## config.mk

```make
export PLATFORM = asap7
export DESIGN_NAME = data_reg_bank_arbiter
export DESIGN_NICKNAME = d
export VERILOG_FILES = /design/src/rtl/data_reg_bank_pkg.sv /design/src/rtl/rr_arbiter.sv /design/src/rtl/data_reg_bank_arbiter.sv
export SDC_FILE = /design/constraint.sdc
export NUM_CORES = 1
export LEC_CHECK = 0
export BUFFER_PORTS_ARGS = -buffer_cell BUFx2_ASAP7_75t_R
export CORE_MARGIN = 1
export CORE_UTILIZATION = 45
export CORNER = TC
export CTS_CLUSTER_DIAMETER = 50
export DETAILED_ROUTE_END_ITERATION = 12
export PLACE_DENSITY = 0.85
export SLEW_MARGIN = 0
export SYNTH_ARGS = -nofsm -noshare
export SYNTH_HDL_FRONTEND = slang
export SYNTH_SLANG_ARGS = --single-unit
```

## constraint.sdc

```tcl
# times in ps, capacitances in fF
create_clock -name clk -period 632 [get_ports clk]
set_clock_uncertainty 20 [all_clocks]
set_input_delay 63.2 -clock clk [delete_from_list [all_inputs] [get_ports clk]]
set_output_delay 63.2 -clock clk [all_outputs]
set_load 2 [all_outputs]
```

## src/rtl/data_reg_bank_pkg.sv

```systemverilog
// Shared types and default sizing for the DataRegBank write-port arbiter.
package data_reg_bank_pkg;

  localparam int unsigned DATA_W_DEF  = 32;
  localparam int unsigned N_UNITS_DEF = 4;
  localparam int unsigned ADDR_W_DEF  = 2;

  typedef enum logic [1:0] {
    ST_IDLE  = 2'd0,
    ST_WRITE = 2'd1,
    ST_SYNC  = 2'd2,
    ST_CLEAR = 2'd3
  } state_e;

endpackage

```

## src/rtl/rr_arbiter.sv

```systemverilog
// Combinational round-robin pick: first set request at or above ptr, wrapping to 0.
module rr_arbiter #(
  parameter int unsigned N_UNITS = 4,
  parameter int unsigned ADDR_W  = 2
) (
  input  logic [N_UNITS-1:0] req,
  input  logic [ADDR_W-1:0]  ptr,
  output logic               grant_valid,
  output logic [ADDR_W-1:0]  grant_idx
);

  always_comb begin
    int unsigned idx;
    grant_valid = 1'b0;
    grant_idx   = '0;
    for (int unsigned k = 0; k < N_UNITS; k++) begin
      idx = (32'(ptr) + k) % N_UNITS;
      if (!grant_valid && req[idx]) begin
        grant_valid = 1'b1;
        grant_idx   = ADDR_W'(idx);
      end
    end
  end

endmodule

```

## src/rtl/data_reg_bank_arbiter.sv

```systemverilog
// Shares the DataRegBank write port among the units and sequences writeAll/clear.
// Every bank-side output is driven straight from a register.
module data_reg_bank_arbiter
  import data_reg_bank_pkg::*;
#(
  parameter int unsigned DATA_W  = DATA_W_DEF,
  parameter int unsigned N_UNITS = N_UNITS_DEF,
  parameter int unsigned ADDR_W  = ADDR_W_DEF
) (
  input  logic                      clk,
  input  logic                      reset,
  input  logic [N_UNITS-1:0]        unit_req,
  input  logic [N_UNITS*DATA_W-1:0] unit_data,
  output logic [N_UNITS-1:0]        unit_ack,
  input  logic                      sync_req,
  output logic                      sync_ack,
  input  logic                      clr_req,
  output logic                      clr_ack,
  output logic [DATA_W-1:0]         bank_data,
  output logic [ADDR_W-1:0]         bank_addr,
  output logic                      bank_write_addr,
  output logic                      bank_write_all,
  output logic                      bank_clr,
  output logic                      busy
);

  state_e               state_q, state_d;
  logic [ADDR_W-1:0]    rr_ptr_q, rr_ptr_d;
  logic                 sync_owed_q, sync_owed_d;
  logic [DATA_W-1:0]    bank_data_q, bank_data_d;
  logic [ADDR_W-1:0]    bank_addr_q, bank_addr_d;
  logic [N_UNITS-1:0]   unit_ack_q, unit_ack_d;
  logic                 write_addr_q, write_addr_d;
  logic                 write_all_q, write_all_d;
  logic                 clr_q, clr_d;
  logic                 busy_q, busy_d;

  logic                 grant_valid;
  logic [ADDR_W-1:0]    grant_idx;
  logic [DATA_W-1:0]    win_data;

  rr_arbiter #(
    .N_UNITS (N_UNITS),
    .ADDR_W  (ADDR_W)
  ) u_rr (
    .req         (unit_req),
    .ptr         (rr_ptr_q),
    .grant_valid (grant_valid),
    .grant_idx   (grant_idx)
  );

  assign win_data = unit_data[32'(grant_idx)*DATA_W +: DATA_W];

  always_comb begin
    state_d      = state_q;
    rr_ptr_d     = rr_ptr_q;
    sync_owed_d  = sync_owed_q;
    bank_data_d  = bank_data_q;
    bank_addr_d  = bank_addr_q;
    unit_ack_d   = '0;
    write_addr_d = 1'b0;
    write_all_d  = 1'b0;
    clr_d        = 1'b0;
    unique case (state_q)
      ST_IDLE: begin
        // Strobes are registered, so they are set on the edge that enters the op state.
        if (clr_req) begin
          state_d = ST_CLEAR;
          clr_d   = 1'b1;
        end else if (sync_req && !sync_owed_q) begin
          state_d     = ST_SYNC;
          write_all_d = 1'b1;
        end else if (grant_valid) begin
          state_d      = ST_WRITE;
          write_addr_d = 1'b1;
          bank_addr_d  = grant_idx;
          bank_data_d  = win_data;
          unit_ack_d   = N_UNITS'(1) << grant_idx;
        end else if (sync_req) begin
          state_d     = ST_SYNC;
          write_all_d = 1'b1;
        end
      end
      ST_WRITE: begin
        state_d     = ST_IDLE;
        rr_ptr_d    = (bank_addr_q == ADDR_W'(N_UNITS-1)) ? '0 : bank_addr_q + 1'b1;
        sync_owed_d = 1'b0;
      end
      ST_SYNC: begin
        state_d     = ST_IDLE;
        sync_owed_d = 1'b1;
      end
      ST_CLEAR: state_d = ST_IDLE;
      default:  state_d = ST_IDLE;
    endcase
    busy_d = (state_d != ST_IDLE);
  end

  always_ff @(posedge clk) begin
    if (reset) begin
      state_q      <= ST_IDLE;
      rr_ptr_q     <= '0;
      sync_owed_q  <= 1'b0;
      bank_data_q  <= '0;
      bank_addr_q  <= '0;
      unit_ack_q   <= '0;
      write_addr_q <= 1'b0;
      write_all_q  <= 1'b0;
      clr_q        <= 1'b0;
      busy_q       <= 1'b0;
    end else begin
      state_q      <= state_d;
      rr_ptr_q     <= rr_ptr_d;
      sync_owed_q  <= sync_owed_d;
      bank_data_q  <= bank_data_d;
      bank_addr_q  <= bank_addr_d;
      unit_ack_q   <= unit_ack_d;
      write_addr_q <= write_addr_d;
      write_all_q  <= write_all_d;
      clr_q        <= clr_d;
      busy_q       <= busy_d;
    end
  end

  assign unit_ack        = unit_ack_q;
  assign sync_ack        = write_all_q;
  assign clr_ack         = clr_q;
  assign bank_data       = bank_data_q;
  assign bank_addr       = bank_addr_q;
  assign bank_write_addr = write_addr_q;
  assign bank_write_all  = write_all_q;
  assign bank_clr        = clr_q;
  assign busy            = busy_q;

endmodule

```

## asap7_excerpts/config.mk

```make
# From asap7/config.mk (excerpt)
# A value set with ?= is a default, which the design's own settings replace.
export DONT_USE_CELLS          = *x1p*_ASAP7* *xp*_ASAP7*
export DONT_USE_CELLS          += SDF* ICG*
export IO_PLACER_H             ?= M4
export IO_PLACER_V             ?= M5
export MIN_ROUTING_LAYER       ?= M2
export MIN_CLK_ROUTING_LAYER   ?= M4
export MAX_ROUTING_LAYER       ?= M7
```

## asap7_excerpts/tech.lef

```lef
# From asap7/lef/asap7_tech_1x_201209.lef (excerpt)
LAYER M1
  TYPE ROUTING ;
  DIRECTION VERTICAL ;
  PITCH 0.036 ;
  WIDTH 0.018 ;
END M1
LAYER M2
  TYPE ROUTING ;
  DIRECTION HORIZONTAL ;
  WIDTH 0.018 ;
  PITCH 0.045 0.036 ;
END M2
LAYER M3
  TYPE ROUTING ;
  DIRECTION VERTICAL ;
  PITCH 0.036 ;
  WIDTH 0.018 ;
END M3
LAYER M4
  TYPE ROUTING ;
  DIRECTION HORIZONTAL ;
  PITCH 0.048 ;
  WIDTH 0.024 ;
END M4
LAYER M5
  TYPE ROUTING ;
  DIRECTION VERTICAL ;
  PITCH 0.048 ;
  WIDTH 0.024 ;
END M5
LAYER M6
  TYPE ROUTING ;
  DIRECTION HORIZONTAL ;
  PITCH 0.064 ;
  WIDTH 0.032 ;
END M6
LAYER M7
  TYPE ROUTING ;
  DIRECTION VERTICAL ;
  PITCH 0.064 ;
  WIDTH 0.032 ;
  TYPE ROUTING ;
  DIRECTION VERTICAL ;
END M7
# From asap7/lef/asap7sc7p5t_28_R_1x_220121a.lef (excerpt)
SITE asap7sc7p5t
  CLASS CORE ;
  SIZE 0.054 BY 0.270 ;
END asap7sc7p5t
```

## asap7_excerpts/setRC.tcl

```tcl
# From asap7/setRC.tcl (excerpt)
# Resistance in kohm and capacitance in fF, per um of wire. Final timing uses extracted values instead.
set_layer_rc -layer M2 -resistance 4.62311E-02 -capacitance 1.84542E-01
set_layer_rc -layer M3 -resistance 3.63251E-02 -capacitance 1.53955E-01
set_layer_rc -layer M4 -resistance 2.03083E-02 -capacitance 1.89434E-01
set_layer_rc -layer M5 -resistance 1.93005E-02 -capacitance 1.71593E-01
set_layer_rc -layer M6 -resistance 1.18619E-02 -capacitance 1.76146E-01
set_layer_rc -layer M7 -resistance 1.25311E-02 -capacitance 1.47030E-01
set_wire_rc -signal -resistance 3.23151E-02 -capacitance 1.73323E-01
set_wire_rc -clock -resistance 5.13971E-02 -capacitance 1.44549E-01
```

## asap7_excerpts/cells.lib

```liberty
/* An excerpt, not the whole library; the values are those that the flow read. It holds, for a
   selection of cell families, the type with the most total area after synthesis of the first run.
   It also covers part of the worst setup path after synthesis of the first run. Delay tables are
   given for some arcs of that path, cut to the rows and columns near its slews and loads. Of an
   arc's conditions, only those that set its delay on the path are kept. All files have the units
   and conditions of the first. Other cells, attributes and tables are omitted. */
/* asap7/lib/NLDM/asap7sc7p5t_AO_RVT_TT_nldm_211120.lib.gz */
library (asap7sc7p5t_AO_RVT_TT_nldm_211120) {
  delay_model : table_lookup;
  capacitive_load_unit (1,ff);
  leakage_power_unit : "1pW";
  time_unit : "1ps";
  voltage_unit : "1V";
  input_threshold_pct_fall : 50;
  input_threshold_pct_rise : 50;
  nom_temperature : 25;
  nom_voltage : 0.7;
  output_threshold_pct_fall : 50;
  output_threshold_pct_rise : 50;
  slew_lower_threshold_pct_fall : 10;
  slew_lower_threshold_pct_rise : 10;
  slew_upper_threshold_pct_fall : 90;
  slew_upper_threshold_pct_rise : 90;
  operating_conditions (PVT_0P7V_25C) {
    process : 1;
    temperature : 25;
    voltage : 0.7;
  }
  lu_table_template (delay_template_7x7_x1) {
    variable_1 : input_net_transition;
    variable_2 : total_output_net_capacitance;
  }
  cell (AO21x1_ASAP7_75t_R) {
    area : 0.08748;
    pin (Y) {
      direction : output;
      function : "(A1 * A2) + (B)";
      timing () {
        related_pin : "B";
        timing_sense : positive_unate;
        timing_type : combinational;
        when : "(!A1 * A2)";
        cell_fall (delay_template_7x7_x1) {
          index_1 ("5, 10");
          index_2 ("1.44, 2.88");
          values ( \
            "23.8612, 29.1279", \
            "25.1099, 30.3734" \
          );
        }
      }
    }
    pin (A1) {
      direction : input;
      capacitance : 0.556025;
      rise_capacitance : 0.556025;
      fall_capacitance : 0.547479;
    }
    pin (A2) {
      direction : input;
      capacitance : 0.57002;
      rise_capacitance : 0.57002;
      fall_capacitance : 0.56961;
    }
    pin (B) {
      direction : input;
      capacitance : 0.570737;
      rise_capacitance : 0.56451;
      fall_capacitance : 0.570737;
    }
  }
  cell (AO221x1_ASAP7_75t_R) {
    area : 0.1458;
    pin (Y) {
      direction : output;
      function : "(A1 * A2) + (B1 * B2) + (C)";
      timing () {
        related_pin : "B1";
        timing_sense : positive_unate;
        timing_type : combinational;
        when : "(A1 * !A2 * B2 * !C)";
        cell_fall (delay_template_7x7_x1) {
          index_1 ("10, 20");
          index_2 ("1.44, 2.88");
          values ( \
            "31.7204, 37.649", \
            "34.3809, 40.309" \
          );
        }
      }
    }
    pin (A1) {
      direction : input;
      capacitance : 0.47191;
      rise_capacitance : 0.464921;
      fall_capacitance : 0.47191;
    }
    pin (A2) {
      direction : input;
      capacitance : 0.437606;
      rise_capacitance : 0.435392;
      fall_capacitance : 0.437606;
    }
    pin (B1) {
      direction : input;
      capacitance : 0.517836;
      rise_capacitance : 0.517645;
      fall_capacitance : 0.517836;
    }
    pin (B2) {
      direction : input;
      capacitance : 0.484954;
      rise_capacitance : 0.484954;
      fall_capacitance : 0.479405;
    }
    pin (C) {
      direction : input;
      capacitance : 0.481658;
      rise_capacitance : 0.475252;
      fall_capacitance : 0.481658;
    }
  }
  cell (AO222x2_ASAP7_75t_R) {
    area : 0.17496;
    pin (Y) {
      direction : output;
      function : "(A1 * A2) + (B1 * B2) + (C1 * C2)";
      timing () {
        related_pin : "B2";
        timing_sense : positive_unate;
        timing_type : combinational;
        when : "(A1 * !A2 * B1 * C1 * !C2)";
        cell_fall (delay_template_7x7_x1) {
          index_1 ("5, 10");
          index_2 ("1.44, 2.88");
          values ( \
            "42.2949, 46.7368", \
            "43.6506, 48.0945" \
          );
        }
      }
    }
    pin (A1) {
      direction : input;
      capacitance : 0.547959;
      rise_capacitance : 0.540763;
      fall_capacitance : 0.547959;
    }
    pin (A2) {
      direction : input;
      capacitance : 0.514666;
      rise_capacitance : 0.51466;
      fall_capacitance : 0.514666;
    }
    pin (B1) {
      direction : input;
      capacitance : 0.544398;
      rise_capacitance : 0.537763;
      fall_capacitance : 0.544398;
    }
    pin (B2) {
      direction : input;
      capacitance : 0.499046;
      rise_capacitance : 0.499046;
      fall_capacitance : 0.497786;
    }
    pin (C1) {
      direction : input;
      capacitance : 0.589144;
      rise_capacitance : 0.589144;
      fall_capacitance : 0.588244;
    }
    pin (C2) {
      direction : input;
      capacitance : 0.545787;
      rise_capacitance : 0.545787;
      fall_capacitance : 0.538596;
    }
  }
  cell (AO22x1_ASAP7_75t_R) {
    area : 0.13122;
    leakage_power () {
      value : 109.675;
    }
    pin (Y) {
      direction : output;
      function : "(A1 * A2) + (B1 * B2)";
    }
    pin (A1) {
      direction : input;
      capacitance : 0.373286;
      rise_capacitance : 0.373286;
      fall_capacitance : 0.372736;
    }
    pin (A2) {
      direction : input;
      capacitance : 0.408576;
      rise_capacitance : 0.404259;
      fall_capacitance : 0.408576;
    }
    pin (B1) {
      direction : input;
      capacitance : 0.396932;
      rise_capacitance : 0.396932;
      fall_capacitance : 0.391589;
    }
    pin (B2) {
      direction : input;
      capacitance : 0.423442;
      rise_capacitance : 0.423442;
      fall_capacitance : 0.423239;
    }
  }
}
/* asap7/lib/NLDM/asap7sc7p5t_INVBUF_RVT_TT_nldm_220122.lib.gz */
library (asap7sc7p5t_INVBUF_RVT_TT_nldm_211120) {
  lu_table_template (delay_template_7x7_x1) {
    variable_1 : input_net_transition;
    variable_2 : total_output_net_capacitance;
  }
  cell (BUFx6f_ASAP7_75t_R) {
    area : 0.1458;
    pin (Y) {
      direction : output;
      function : "A";
      timing () {
        related_pin : "A";
        timing_sense : positive_unate;
        timing_type : combinational;
        cell_fall (delay_template_7x7_x1) {
          index_1 ("10, 20, 40, 80");
          index_2 ("2.88, 5.76, 11.52");
          values ( \
            "17.6858, 19.9362, 23.7036", \
            "21.2604, 23.4789, 27.2467", \
            "27.2737, 29.6023, 33.501", \
            "35.5785, 38.1133, 42.1747" \
          );
        }
      }
    }
    pin (A) {
      direction : input;
      capacitance : 1.20287;
      rise_capacitance : 1.20169;
      fall_capacitance : 1.20287;
    }
  }
}
/* asap7/lib/NLDM/asap7sc7p5t_SEQ_RVT_TT_nldm_220123.lib */
library (asap7sc7p5t_SEQ_RVT_TT_nldm_220123) {
  lu_table_template (delay_template_7x7) {
    variable_1 : input_net_transition;
    variable_2 : total_output_net_capacitance;
  }
  cell (DFFHQNx1_ASAP7_75t_R) {
    area : 0.2916;
    leakage_power () {
      value : 229.737;
    }
    pin (QN) {
      direction : output;
      function : "IQN";
      timing () {
        related_pin : "CLK";
        timing_sense : non_unate;
        timing_type : rising_edge;
        cell_fall (delay_template_7x7) {
          index_1 ("5, 10");
          index_2 ("2.88, 5.76");
          values ( \
            "58.9449, 71.3712", \
            "60.6831, 73.1098" \
          );
        }
      }
    }
    pin (CLK) {
      direction : input;
      capacitance : 0.474736;
      rise_capacitance : 0.474467;
      fall_capacitance : 0.474736;
    }
    pin (D) {
      direction : input;
      capacitance : 0.558822;
      rise_capacitance : 0.558822;
      fall_capacitance : 0.555706;
    }
    ff (IQN,IQNN) {
      clocked_on : "CLK";
      next_state : "!D";
    }
  }
}
/* asap7/lib/NLDM/asap7sc7p5t_SIMPLE_RVT_TT_nldm_211120.lib.gz */
library (asap7sc7p5t_SIMPLE_RVT_TT_nldm_211120) {
  lu_table_template (delay_template_7x7_x1) {
    variable_1 : input_net_transition;
    variable_2 : total_output_net_capacitance;
  }
  cell (AND2x2_ASAP7_75t_R) {
    area : 0.08748;
    leakage_power () {
      value : 149.786;
    }
    pin (Y) {
      direction : output;
      function : "(A * B)";
      timing () {
        related_pin : "A";
        timing_sense : positive_unate;
        timing_type : combinational;
        cell_fall (delay_template_7x7_x1) {
          index_1 ("40, 80, 160");
          index_2 ("1.44, 2.88");
          values ( \
            "32.0602, 35.2617", \
            "42.0096, 45.4473", \
            "56.0245, 59.8294" \
          );
        }
      }
    }
    pin (A) {
      direction : input;
      capacitance : 0.483326;
      rise_capacitance : 0.483326;
      fall_capacitance : 0.470103;
    }
    pin (B) {
      direction : input;
      capacitance : 0.526322;
      rise_capacitance : 0.526025;
      fall_capacitance : 0.526322;
    }
  }
}
```

==> Word-level counts from Yosys, hierarchy flattened <==
Index checks and enable logic that the tools add are counted.
{ "classes": {"n_addsub": 4, "mul": 0, "div": 0, "order_cmp": 4, "n_eq_ne": 4, "shifts": 2, "mux": 28, "bitwise_logic": 4, "reduce_logical": 17} }
{ "op_table": {"columns": ["operator", "n"], "rows": [
  ["128-bit by 8-bit indexed part select with 32-bit output", 1],
  ["2-bit 2-to-1 mux", 9],
  ["1-bit 2-to-1 mux", 13],
  ["2-bit by 3-bit less-than comparator with 1-bit output, second input constant", 4],
  ["1-bit binary-select mux with 2-bit select", 4],
  ["2-bit == test, second input constant", 3],
  ["3-bit OR reduction", 2],
  ["5-bit OR reduction", 1],
  ["2-bit by 1-bit adder with 2-bit output, second input constant", 2],
  ["2-bit adder, second input constant", 2],
  ["1-bit logical AND", 4],
  ["1-bit logical NOT", 4],
  ["1-bit inverter", 4],
  ["2-bit case mux with 2 select lines", 1],
  ["4-bit AND reduction", 1],
  ["2-bit nonzero test", 2],
  ["4-bit OR reduction", 1],
  ["1-bit by 2-bit << shifter with 4-bit output, first input constant", 1],
  ["2-bit by 1-bit == test with 1-bit output, second input constant", 1],
  ["2-bit logical NOT", 1],
  ["1-bit case mux with 2 select lines", 1],
  ["2-bit OR reduction", 1]
]} }
{ "word_totals": {"ff_bits": 47, "latch_bits": 0, "mem_bits_rw": 0, "mem_bits_ro": 0, "inputBits": 136, "output_inout_bits": 44, "mem_count": 0} }

==> Depth between registers and ports, before layout <==
Gate-level depths: netlist of the first run.
{ "logic_depth": {"word_depth": 17, "depth_mapped": 7, "ltp_nobuf": 5} }

==> Modules after synthesis <==
A second synthesis of the first run with hierarchy kept.
{ "hier_totals": {"hier_cells": 370, "hier_area_um2": 50.636} }
{ "by_module_without_submodules": {"columns": ["module", "n_inst", "cells_per_inst", "area_each_um2", "seq_area_each_um2"], "rows": [
  ["data_reg_bank_arbiter", 1, 355, 49.251, 13.705],
  ["rr_arbiter", 1, 15, 1.385, 0.000]
]} }

==> Least setup slack after synthesis of the first run <==
OpenSTA, ideal clock, no wires.
{ "synth_timing": {"path_kind": "register -> register", "from": "register rr_ptr_q[1]", "to": "register bank_data_q[1], in the netlist bank_data[1]", "setup_ps": 6.8, "arrival_time_ps": 262.9, "path_slack_ps": 342.4, "path_stages_with_launch": 8, "path_buffers": 2, "synth_period_minus_slack_ps": 289.6, "path_cell_list": "DFFHQNx1 -> AND2x2 -> AO21x1 -> AO221x1 -> BUFx6f -> BUFx6f -> AO22x1 -> AO222x2"} }
{ "synth_between": {"elab_chain_len": 13} }
{ "synth_lines": {"columns": ["item", "line", "source"], "rows": [
  ["start: declaration", "data_reg_bank_arbiter.sv:28", "logic [ADDR_W-1:0] rr_ptr_q, rr_ptr_d;"],
  ["start signal: assignment", "data_reg_bank_arbiter.sv:113", "rr_ptr_q <= rr_ptr_d;"],
  ["parallel branches: the longest is 13 deep, another holds 2-bit by 1-bit adder with 2-bit output", null, null],
  ["end signal: assignment", "data_reg_bank_arbiter.sv:115", "bank_data_q <= bank_data_d;"],
  ["end: declaration", "data_reg_bank_arbiter.sv:30", "logic [DATA_W-1:0] bank_data_q, bank_data_d;"]
]} }
Parallel ways; which one is timed is not known. The select of a mux whose other input is x is not followed.
A chain may end at the register's enable or synchronous reset.

==> Final worst setup path of the first run <==
{ "layout_timing": {"from": "register rr_ptr_q[1]", "to": "register bank_data_q[29], in the netlist bank_data[29]"} }
Same word-level chain as after synthesis.

==> The excerpt's cells in the synthesized netlist of the first run <==
{ "synth_cell_usage": {"columns": ["cell_type", "n", "area_um2"], "rows": [
  ["DFFHQNx1", 47, 13.705],
  ["AO22x1", 64, 8.398],
  ["AND2x2", 70, 6.124],
  ["AO222x2", 32, 5.599],
  ["BUFx6f", 5, 0.729],
  ["AO21x1", 7, 0.612],
  ["AO221x1", 1, 0.146],
  ["other types (19)", 109, 7.407],
  ["all cells", 335, 42.719]
]} }

==> Slew, load and delay along the worst setup path after synthesis of the first run <==
OpenSTA, ideal clock, no wires.
{ "synth_path_start": {"path_kind": "register -> register", "launch_clock_arrival_ps": 0.0} }
{ "synth_arcs": {"columns": ["cell_type", "arc", "edges", "input_slew_ps", "load_cap_fF", "cell_delay_ps", "t_out_ps"], "rows": [
  ["DFFHQNx1", "CLK -> QN", "rise -> fall", 0.0, 3.69, 60.7, 60.7],
  ["AND2x2", "A -> Y", "fall -> fall", 40.1, 0.57, 30.2, 90.9],
  ["AO21x1", "B -> Y", "fall -> fall", 8.2, 1.49, 24.9, 115.7],
  ["AO221x1", "B1 -> Y", "fall -> fall", 14.9, 2.27, 36.4, 152.2],
  ["BUFx6f", "A -> Y", "fall -> fall", 22.6, 7.26, 25.3, 177.5],
  ["BUFx6f", "A -> Y", "fall -> fall", 13.2, 4.09, 19.8, 197.2],
  ["AO22x1", "A2 -> Y", "fall -> fall", 9.4, 0.50, 24.8, 222.0],
  ["AO222x2", "B2 -> Y", "fall -> fall", 9.9, 0.56, 40.9, 262.9]
]} }
{ "synth_capture": {"arrival_time_ps": 262.9, "t_required_ps": 605.2, "path_slack_ps": 342.4} }

==> results of run 1 <==
-- power groups by stage --
stage	logic (mW)	registers, mW	clock network [mW]
floorplan	0.0637	0.105	0
global placement	0.0825	0.105	0
detailed placement	0.0839	0.106	0
CTS	0.0844	0.101	0.0733
global route	0.0884	0.102	0.0758
finish	0.0840	0.101	0.0730
-- per-layer routing --
layer  vias up  part of all wire  global-route usage
M7           -                 0                   0
M6           0                 0                   0
M5           0             0.081             0.04266
M4          97              0.17             0.04677
M3         322              0.43              0.1854
M2        1892              0.33              0.2048
M1        1537                 -                   -
-- worst min-delay path by stage --
stage / end / slack (ps) / startpoint / depth (start not counted)
2_1_floorplan: sync_owed_q / 40 / reset / 1
6_report: sync_owed_q / 5 / reset / 3
5_1_grt: sync_owed_q / 3 / reset / 3
3_5_place_dp: bank_data[7] / 51 / bank_data[7] / 2
4_1_cts: sync_owed_q / 5 / reset / 3
3_3_place_gp: bank_data[7] / 51 / bank_data[7] / 2
-- critical path, stage by stage, from the launching register on --
cell      delay [ps]
DFFHQNx1          79
INVx2             19
OR3x1             95
BUFx3             72
AND2x2            36
AO22x1            25
AO222x2           43
-- through the flow --
step	setup slack, ps	total power, mW	utilization	hold slack (ps)	cell area [sq um]
after floorplan	342.4	0.1689	-	40.41	42.72
after global placement	232.7	0.1880	0.6061	51.22	55.36
after detailed placement	228.9	0.1895	0.6061	51.13	55.36
after CTS	234.5	0.2591	0.6233	5.499	56.93
after global routing	209.3	0.2660	0.6233	2.824	56.93
final	226.4	0.2584	0.6233	4.651	56.93
-- sequential cells by signal, indices dropped and copies added (netlist names) --
signal,flops
bank_addr,2
bank_clr,1
bank_data,32
bank_write_addr,1
bank_write_all,1
busy,1
rr_ptr_q,2
state_q,2
sync_owed_q,1
unit_ack,4
-- what timing repair did --
| action | in CTS | in global routing |
|---|---|---|
| gates resized for setup | 0 | 0 |
| hold buffers | 3 | 0 |
| setup endpoints to repair | 0 | 0 |
| setup buffers | 0 | 0 |
| hold endpoints to repair | 3 | 0 |
-- cells in the final DEF (no fill, tap or decap) --
cell type  netlist  routed
AND2x2          70      70
AND2x4           1       1
AND3x1           5       5
AND3x2           1       1
AND4x1           3       3
AO21x1           7       7
AO221x1          1       1
AO222x2         32      32
AO22x1          64      64
AO32x1           1       1
AOI22x1          1       1
BUFx2           26     187
BUFx24           0       2
BUFx3            1       3
DFFHQNx1        47      47
INVx1           51      51
INVx2            1       1
INVx6            0       1
MAJx2            1       1
NAND2x1          5       5
NOR2x1           2       2
OA211x2          3       3
OA21x2           2       2
OAI21x1          2       2
OR3x1            1       1
OR4x1            1       1
XOR2x2           1       1
-- area by class of cell --
class / count / share of cell area
clock buffer: 7 / 0.02177
clock inverter: 1 / 0.002049
inverter: 52 / 0.04020
multi-input combinational: 204 / 0.4218
sequential: 47 / 0.2407
tap: 70 / 0.03585
timing repair buffer: 185 / 0.2376
-- cell families after synthesis --
logic type,after synthesis
xor+xnor,1
flops,47
fa+ha+maj,1
buf+inv,84
compound gates,113
simple gates,89
==> run metrics, run 1 <==
proportion of power drawn by flip-flops and latches=0.392; CTS root buffer=BUFx2; wire length per cell=1.988 um; Net Count, Synth=471; # diodes=0; end point of the critical path=bank_data[29]; total routing resource utilization after global routing=0.09746; number of sinks driven by the clock tree=47; dominant cell type by area after synthesis=DFFHQNx1; Final Setup Violations=0; fraction of power consumed by combinational cells=0.325; FF-to-FF path depth=6; max_slew headroom=0.2973; cell types occupying the most area after synthesis=DFFHQNx1 32%, AO22x1 20%, AND2x2 14%; setup TNS=0 ps; DIE WIDTH=11.74 um; TritonRoute pass-1 iters=3; number of global-route vias before repair=3859; sequential cell area in the final layout=13.71 sq um; combinational family with the most area after synthesis=compound AO/OA/AOI/OAI gates; M3 wire length=481 um; Worst-Margin Slew=224.9 ps; DRT antenna net count=0; CTS HTree Levels=2; crit path DAT=446 ps; highest attainable clock frequency=2466 MHz; iteration-0 DRC count of the detailed router=136; last weighted congestion value of the routability-driven placer=0.5459; average via count per standard cell=6.799; maximum number of pins on one net before global-route repair=38; internal power of the cells=0.1853 mW; setup slack, reg-to-reg=226 ps; number of remaining DRC errors=0; Switching Power=0.07311 mW; Worst Setup SP=rr_ptr_q[1]; portion of synthesized cell area occupied by the leading cell type=0.3208; worst setup path class=flop to flop; full die area=137.9 sq um; share of synthesized cell area in and, or, nand and nor gates=0.1853; global-route wire length before repair=1750 um; initial core utilization=0.4677; row count=35; proportion of power drawn by the clock network=0.283; data required time at the worst endpoint=672 ps; top_reg_cell synth=DFFHQNx1; Slew Limit Fails=0; post-synthesis cell area=42.72 sq um; Hold Vio Cnt, Final=0; RSZ-0062 raised after global routing=false; Tcrit/Tclk final=0.6417; area share of fa/ha/maj cells after synthesis=0.003072; leading cell types by count after synthesis=70 x AND2x2, 64 x AO22x1, 51 x INVx1, 47 x DFFHQNx1, 32 x AO222x2; Reg2Reg Launch Point=rr_ptr_q[1]; fraction of registers with async set/reset=0; area of the multi-input gates=24.01 sq um; number of maximum-capacitance violations=0; fillcell total=487; post-route non-filler standard cell count=566; share of final-layout standard cells stronger than drive strength 1=0.6149; total half-perimeter wirelength after legalization and detailed placement=878.5 um; Yosys cell types=26; clock latency reported for the late side of the worst-skew pair=61 ps; synthesis-stage register bit count=47; Routed WL=1125 um; complex-gate fraction of the synthesized area=0.3700; total routed wire length on the M2 layer=366 um; Placed Cells=555; clock transition time at the flip-flop clock pins of the worst setup and hold paths=51 ps; Pwr per Cell Area=4539 mW/mm^2; signed area change from the synthesized netlist to the final layout=33.28%; Reg2Reg Capture Point=bank_data[29]; y dimension of the die=11.74 um; CP Capture Type=flop; io pins=180; clock tree from TritonCTS=done; total number of nets in the final design=631; average instance area after synthesis=0.1275 sq um; GRT Residual Overflow=0; XOR/XNOR Fraction of Synth Area=0.003754; number of buffers on the longest clock path=2; wire length on M4=186 um; run status=completed; count of yosys warnings during synthesis=1; Tightest Hold Check Type=primary input to flop; type of origin of the critical path=flop; dominant cell by count in the synthesized netlist=AND2x2; highest fanout seen on the critical path=36; cell count after synthesis=335; switching portion of total power=0.2829; Period minus WS final=405.6 ps; clock buffer count from CTS=5; total leakage power=48.11 nW; core outline area=91.34 sq um; buffers added on ports=179; sequential element share of the synthesized area=0.3208; maximum resistive drop on vdd=1.543 mV; Vias=3848
(Power assumes the default switching activity.)
==> inputs of run 2 (changes only) <==
Settings changed: ABC_AREA set to 1, PLACE_DENSITY 0.85 to 0.84.
Clock period 632 ps to 360 ps, I/O delays scaled along.
==> run metrics, run 2 <==
run status=complete, but fails checks; violations in the final reports=setup timing; row count=41 (+17%); number of buffers on the longest clock path=2 (unchanged); post-route non-filler standard cell count=946 (+67%); worst setup path class=flop to flop; clock transition time at the flip-flop clock pins of the worst setup and hold paths=28 ps (-23 ps); critical path, cell by cell=BUFx6f -> BUFx6f -> NAND2x1 -> NAND2x1 -> NOR2x2 -> NOR2x2 -> NAND3x1 -> OAI21x1 -> BUFx6f -> BUFx12f -> OAI21x1 -> OAI21x1 -> OAI21x1; wire length per cell=1.768 um (-11%); cell count after synthesis=532 (+59%); cell seen most often among critical-path stages=OAI21x1; synthesis-stage register bit count=47 (unchanged); highest fanout seen on the critical path=8 (-78%); post-synthesis cell area=56.75 sq um (+33%); Hold Vio Cnt, Final=0 (unchanged); number of sinks driven by the clock tree=47 (unchanged); max reg flops=32 (unchanged); Worst-Margin Slew=61.22 ps (-163.7 ps); most common library cell in the layout ignoring fill and taps=BUFx2; total number of nets in the final design=999 (+58%); fin util=0.6921 (+0.06881); count of yosys warnings during synthesis=1 (unchanged); y dimension of the die=13.23 um (+13%); maximum number of pins on one net before global-route repair=23 (-39%); share of final-layout standard cells stronger than drive strength 1=0.5220 (-0.09293); DP Area=72.64 sq um (+31%); kind of cell adding the most delay to the critical path=buffers and inverters; number of global-route vias before repair=5768 (+49%); WHS Path Cells=4 (+1); global-route wire length before repair=2638 um (+51%); fraction of registers with async set/reset=0 (unchanged); average instance area after synthesis=0.1067 sq um (-16%); Tcrit/Tclk final=1.015 (+0.3733); setup TNS=-17.58 ps (-17.58 ps); GRT Residual Overflow=0 (unchanged); number of remaining DRC errors=0 (unchanged); type of origin of the critical path=flop; sequential element share of the synthesized area=0.2415 (-0.07930); Placed Cells=794 (+43%); Final Setup Violations=12 (+12); portion of synthesized cell area occupied by the leading cell type=0.2837 (-0.03716); Critical Path Slowest Stage Cell=DFFHQNx1; initial core utilization=0.4586 (-0.009089); min-delay src=reset; total routing resource utilization after global routing=0.1150 (+0.01754); Net Count, Synth=668 (+42%); Routed WL=1673 um (+49%); last weighted congestion value of the routability-driven placer=0.5206 (-4.6%); data required time at the worst endpoint=385 ps (-287 ps); maximum resistive drop on vdd=7.490 mV (+390%); Vias=5653 (+47%); signed area change from the synthesized netlist to the final layout=50.93%; Layout Cell Area excl Fill=85.64 sq um (+50%); Tightest Hold Check Type=primary input to flop; average via count per standard cell=5.976 (-12%); CTS HTree Levels=2 (unchanged); full die area=175.0 sq um (+27%); dominant cell by count in the synthesized netlist=OAI21x1; worst path bufs/invs=4 (+2); RSZ-0062 raised after global routing=true; cell types occupying the most area after synthesis=OAI21x1 28%, DFFHQNx1 24%, AND2x2 11%; highest attainable clock frequency=2737 MHz (+11%); total half-perimeter wirelength after legalization and detailed placement=1127 um (+28%); Yosys cell types=26 (unchanged); top_reg_cell synth=DFFHQNx1; Reg2Reg Launch Point=rr_ptr_q[0]; TritonRoute pass-1 iters=4 (+1); Slew Limit Fails=0 (unchanged); clock tree from TritonCTS=done; CTS root buffer=BUFx4; iteration-0 DRC count of the detailed router=44 (-68%); FF-to-FF path depth=13 (+7); setup ws final=-5.416 ps (-231.9 ps); clock buffer count from CTS=5 (unchanged); Pwr per Cell Area=11180 mW/mm^2 (+150%); clock latency reported for the late side of the worst-skew pair=59 ps (-2 ps); CP Capture Type=flop; max_slew headroom=0.8087 (+0.5114); CP max stage delay=65 ps (-30 ps); DRT antenna net count=0 (unchanged); Period minus WS final=365.4 ps (-40.14 ps); crit path DAT=390 ps (-55 ps); commonest non-fill, non-tap cells in the layout=316 x BUFx2, 138 x OAI21x1, 117 x INVx1; leading cell types by count after synthesis=138 x OAI21x1, 117 x INVx1, 72 x AND2x2, 48 x NOR2x1, 47 x DFFHQNx1; number of cells on the critical path=13 (+7); buffers added on ports=179 (unchanged); dominant cell type by area after synthesis=OAI21x1; fillcell total=541 (+11%); total leakage power=78.14 nW (+62%); number of maximum-capacitance violations=0 (unchanged); core outline area=123.7 sq um (+35%); # diodes=0 (unchanged); io pins=180 (unchanged); Worst Setup SP=rr_ptr_q[0]; DIE WIDTH=13.23 um (+13%)
[run 2: changes by cell type after synthesis, sizes merged, moves of 2 or more]
cell,delta
AND3,+3
AO21,-4
NAND2,+44
OA21,-2
NOR2,+49
AND4,-2
OAI21,+136
NAND3,+2
AO22,-63
AOI21,+3
INV,+66
AO222,-32
[run 2: routing by layer]
layer	vias to the layer above	track usage	routed length (um)
M1	2275	-	-
M3	393	0.2567	883
M4	134	0.02496	141
M2	2851	0.2181	508
M6	0	0	0
M5	0	0.05944	140
M7	-	0	0
[run 2: final timing paths]
check	to	slack (ps)
min reg2reg	bank_data[12]	48
max reg2reg	bank_data[18]	-5
min	sync_owed_q	4
max	bank_data[18]	-5
[run 2: kinds of logic after synthesis]
group	after synthesis	synth area share
AOI/OAI and AO/OA	148	0.3029
DFF	47	0.2415
buffers and inverters	149	0.1516
and+or+nand+nor	185	0.2955
xor gates and xnor gates	3	0.008479
[run 2: what timing repair did]
item / CTS / global route
gates cloned: 1 / 2
hold endpoints to repair: 37 / 0
setup buffers: 2 / 4
endpoints found under the setup margin: 17 / 33
gates resized for setup: 0 / 17
pin swaps: 1 / 12
hold buffers: 135 / 0
[run 2: power breakdown]
part / total (mW) / internal, mW / switching (mW)
registers: 0.200 / 0.191 / 0.00896
clock network: 0.118 / 0.0671 / 0.0513
logic: 0.639 / 0.283 / 0.356
[run 2: tightest hold or removal path: stages]
cell,delay (ps)
BUFx2,13
BUFx2,18
INVx1,14
AND3x1,19
[run 2: stage by stage]
step,total power [mW],setup slack (ps),hold slack [ps]
final,0.9575,-5.416,4.434
after CTS,0.9196,0.2273,4.437
after detailed placement,0.7784,-4.692,41.14
after global routing,0.9918,-14.79,3.851
after global placement,0.7663,1.350,41.33
after floorplan,0.6718,11.61,18.75
[run 2: final cells by class]
class	instances	area (sq um)	area share
inverters	118	5.205	0.06078
well taps	82	2.391	0.02792
clock buffers	8	1.225	0.01430
flip-flops and latches	47	13.71	0.1600
repair buffers	355	28.39	0.3315
multi-input cells	336	34.73	0.4055
==> inputs of run 3 (changes only) <==
Settings changed: CELL_PAD_IN_SITES_DETAIL_PLACEMENT set to 2, CELL_PAD_IN_SITES_GLOBAL_PLACEMENT set to 2, CORE_UTILIZATION 45 to 26, PLACE_DENSITY 0.84 to 0.85.
==> run metrics, run 3 (synthesized netlist as in run 2, its figures left out) <==
Tightest Hold Check Type=primary input to flop; GRT Residual Overflow=0 (unchanged); initial core utilization=0.2640 (-0.1946); DP Area=72.32 sq um (-0.44%); violations in the final reports=setup timing; # diodes=0 (unchanged); Slew Limit Fails=0 (unchanged); full die area=281.3 sq um (+61%); end point of the critical path=bank_data[22]; run status=complete, but fails checks; clock transition time at the flip-flop clock pins of the worst setup and hold paths=35 ps (+7 ps); global-route wire length before repair=3273 um (+24%); signed area change from the synthesized netlist to the final layout=52.11%; number of sinks driven by the clock tree=47 (unchanged); number of maximum-capacitance violations=0 (unchanged); Final Setup Violations=31 (+19); type of origin of the critical path=flop; clock latency reported for the late side of the worst-skew pair=63 ps (+4 ps); Worst-Margin Slew=70.15 ps (+8.932 ps); crit path DAT=400 ps (+10 ps); max reg flops=32 (unchanged); Tcrit/Tclk final=1.030 (+0.01452); max_slew headroom=0.7808 (-0.02791); number of remaining DRC errors=0 (unchanged); area of the multi-input gates=34.55 sq um (-0.50%); TritonRoute pass-1 iters=3 (-1); Hold Vio Cnt, Final=0 (unchanged); average via count per standard cell=5.821 (-2.6%); y dimension of the die=16.77 um (+27%); DIE WIDTH=16.77 um (+27%); kind of cell adding the most delay to the critical path=buffers and inverters; FF-to-FF path depth=12 (-1); Routed WL=2180 um (+30%); total leakage power=77.69 nW (-0.58%); Period minus WS final=370.6 ps (+5.226 ps); sequential cell area in the final layout=13.71 sq um (unchanged); io pins=180 (unchanged); total number of nets in the final design=1002 (+0.30%); most common library cell in the layout ignoring fill and taps=BUFx2; maximum number of pins on one net before global-route repair=37 (+61%); Vias=5675 (+0.39%); commonest non-fill, non-tap cells in the layout=316 x BUFx2, 138 x OAI21x1, 115 x INVx1; number of cells on the critical path=12 (-1); clock tree from TritonCTS=done; highest fanout seen on the critical path=10 (+2); Worst Setup SP=rr_ptr_q[0]; total routing resource utilization after global routing=0.09304 (-0.02197); DRT antenna net count=0 (unchanged); data required time at the worst endpoint=389 ps (+4 ps); critical path, cell by cell=BUFx6f -> XNOR2x2 -> OAI21x1 -> BUFx3 -> AOI21x1 -> NOR2x1 -> OAI21x1 -> BUFx6f -> BUFx4f -> AND2x2 -> OAI21x1 -> OAI21x1; maximum resistive drop on vdd=2.805 mV (-63%); DP Worst Slack=-8.711 ps (-4.020 ps); wire length per cell=2.236 um (+26%); number of buffers on the longest clock path=2 (unchanged); total half-perimeter wirelength after legalization and detailed placement=1293 um (+15%); buffers added on ports=179 (unchanged); worst setup path class=flop to flop; highest attainable clock frequency=2698 MHz (-1.4%); fin util=0.4016 (-0.2905); row count=54 (+32%); RSZ-0062 raised after global routing=true; Pwr per Cell Area=10960 mW/mm^2 (-1.9%); Critical Path Slowest Stage Cell=DFFHQNx1; setup slack, reg-to-reg=-11 ps (-5 ps); clock buffer count from CTS=5 (unchanged); CTS root buffer=BUFx4; CP Capture Type=flop; Reg2Reg Capture Point=bank_data[22]; last weighted congestion value of the routability-driven placer=0.5272 (+1.3%); min-delay src=unit_data[91]; share of final-layout standard cells stronger than drive strength 1=0.5236 (+0.001654); number of global-route vias before repair=6060 (+5.1%); setup ws final=-10.64 ps (-5.226 ps); Layout Cell Area excl Fill=86.31 sq um (+0.78%); fillcell total=1508 (+180%); worst path bufs/invs=4 (unchanged); CP max stage delay=64 ps (-2 ps); CTS HTree Levels=2 (unchanged); iteration-0 DRC count of the detailed router=37 (-16%); core outline area=214.9 sq um (+74%); Reg2Reg Launch Point=rr_ptr_q[0]; cell seen most often among critical-path stages=OAI21x1
## run 3: worst min path at each step
| stage | to | cells after the start |
|---|---|---|
| 2_1_floorplan | bank_write_all | 1 |
| 3_3_place_gp | bank_write_all | 2 |
| 3_5_place_dp | bank_write_all | 2 |
| 4_1_cts | bank_data[6] | 6 |
| 5_1_grt | bank_data[4] | 5 |
| 6_report | bank_data[27] | 6 |
## run 3: area by class of cell
cell class              instances  area share
well taps                     108     0.03649
inverters                     118     0.06098
clock buffers                   5    0.005912
clock inverters                 3    0.006757
repair buffers                358      0.3307
multi-input cells             336      0.4003
flip-flops and latches         47      0.1588
## run 3: worst min-delay path: stages
cell,delay (ps)
BUFx2,16
BUFx2,17
INVx1,8
OAI21x1,9
NOR2x1,10
OAI21x1,9
## run 3: what timing repair did
action	4_1_cts	5_1_grt
hold buffers	136	1
gates resized for setup	11	17
pin swaps	3	14
cloned	3	3
hold endpoints to repair	38	1
endpoints found under the setup margin	34	34
setup buffers	12	3
## run 3: per-stage QoR
stage          instances  power (mW)  TNS, ps  hold WS (ps)
2_1_floorplan        532      0.6718        0         18.75
3_3_place_gp         809      0.7528   -2.435         42.63
3_5_place_dp         809      0.7589   -209.0         43.43
4_1_cts              968      0.9143  -0.7401        0.7021
5_1_grt              975      0.9875   -560.4        0.9721
6_report             975      0.9462   -126.6         4.176
## run 3: report_power, final
group	total [mW]	switching (mW)	internal, mW
clock network	0.0976	0.0653	0.0323
registers	0.200	0.00883	0.191
logic	0.649	0.369	0.280
total	0.946	0.443	0.503
## run 3: routing by layer
layer	share of wire	up-vias	wire [um]	global-route usage
M1	-	2281	-	-
M2	0.35	3015	760	0.1740
M3	0.54	267	1186	0.2180
M4	0.061	112	134	0.02906
M5	0.045	0	98	0.02521
M6	0	0	0	0
M7	0	-	0	0
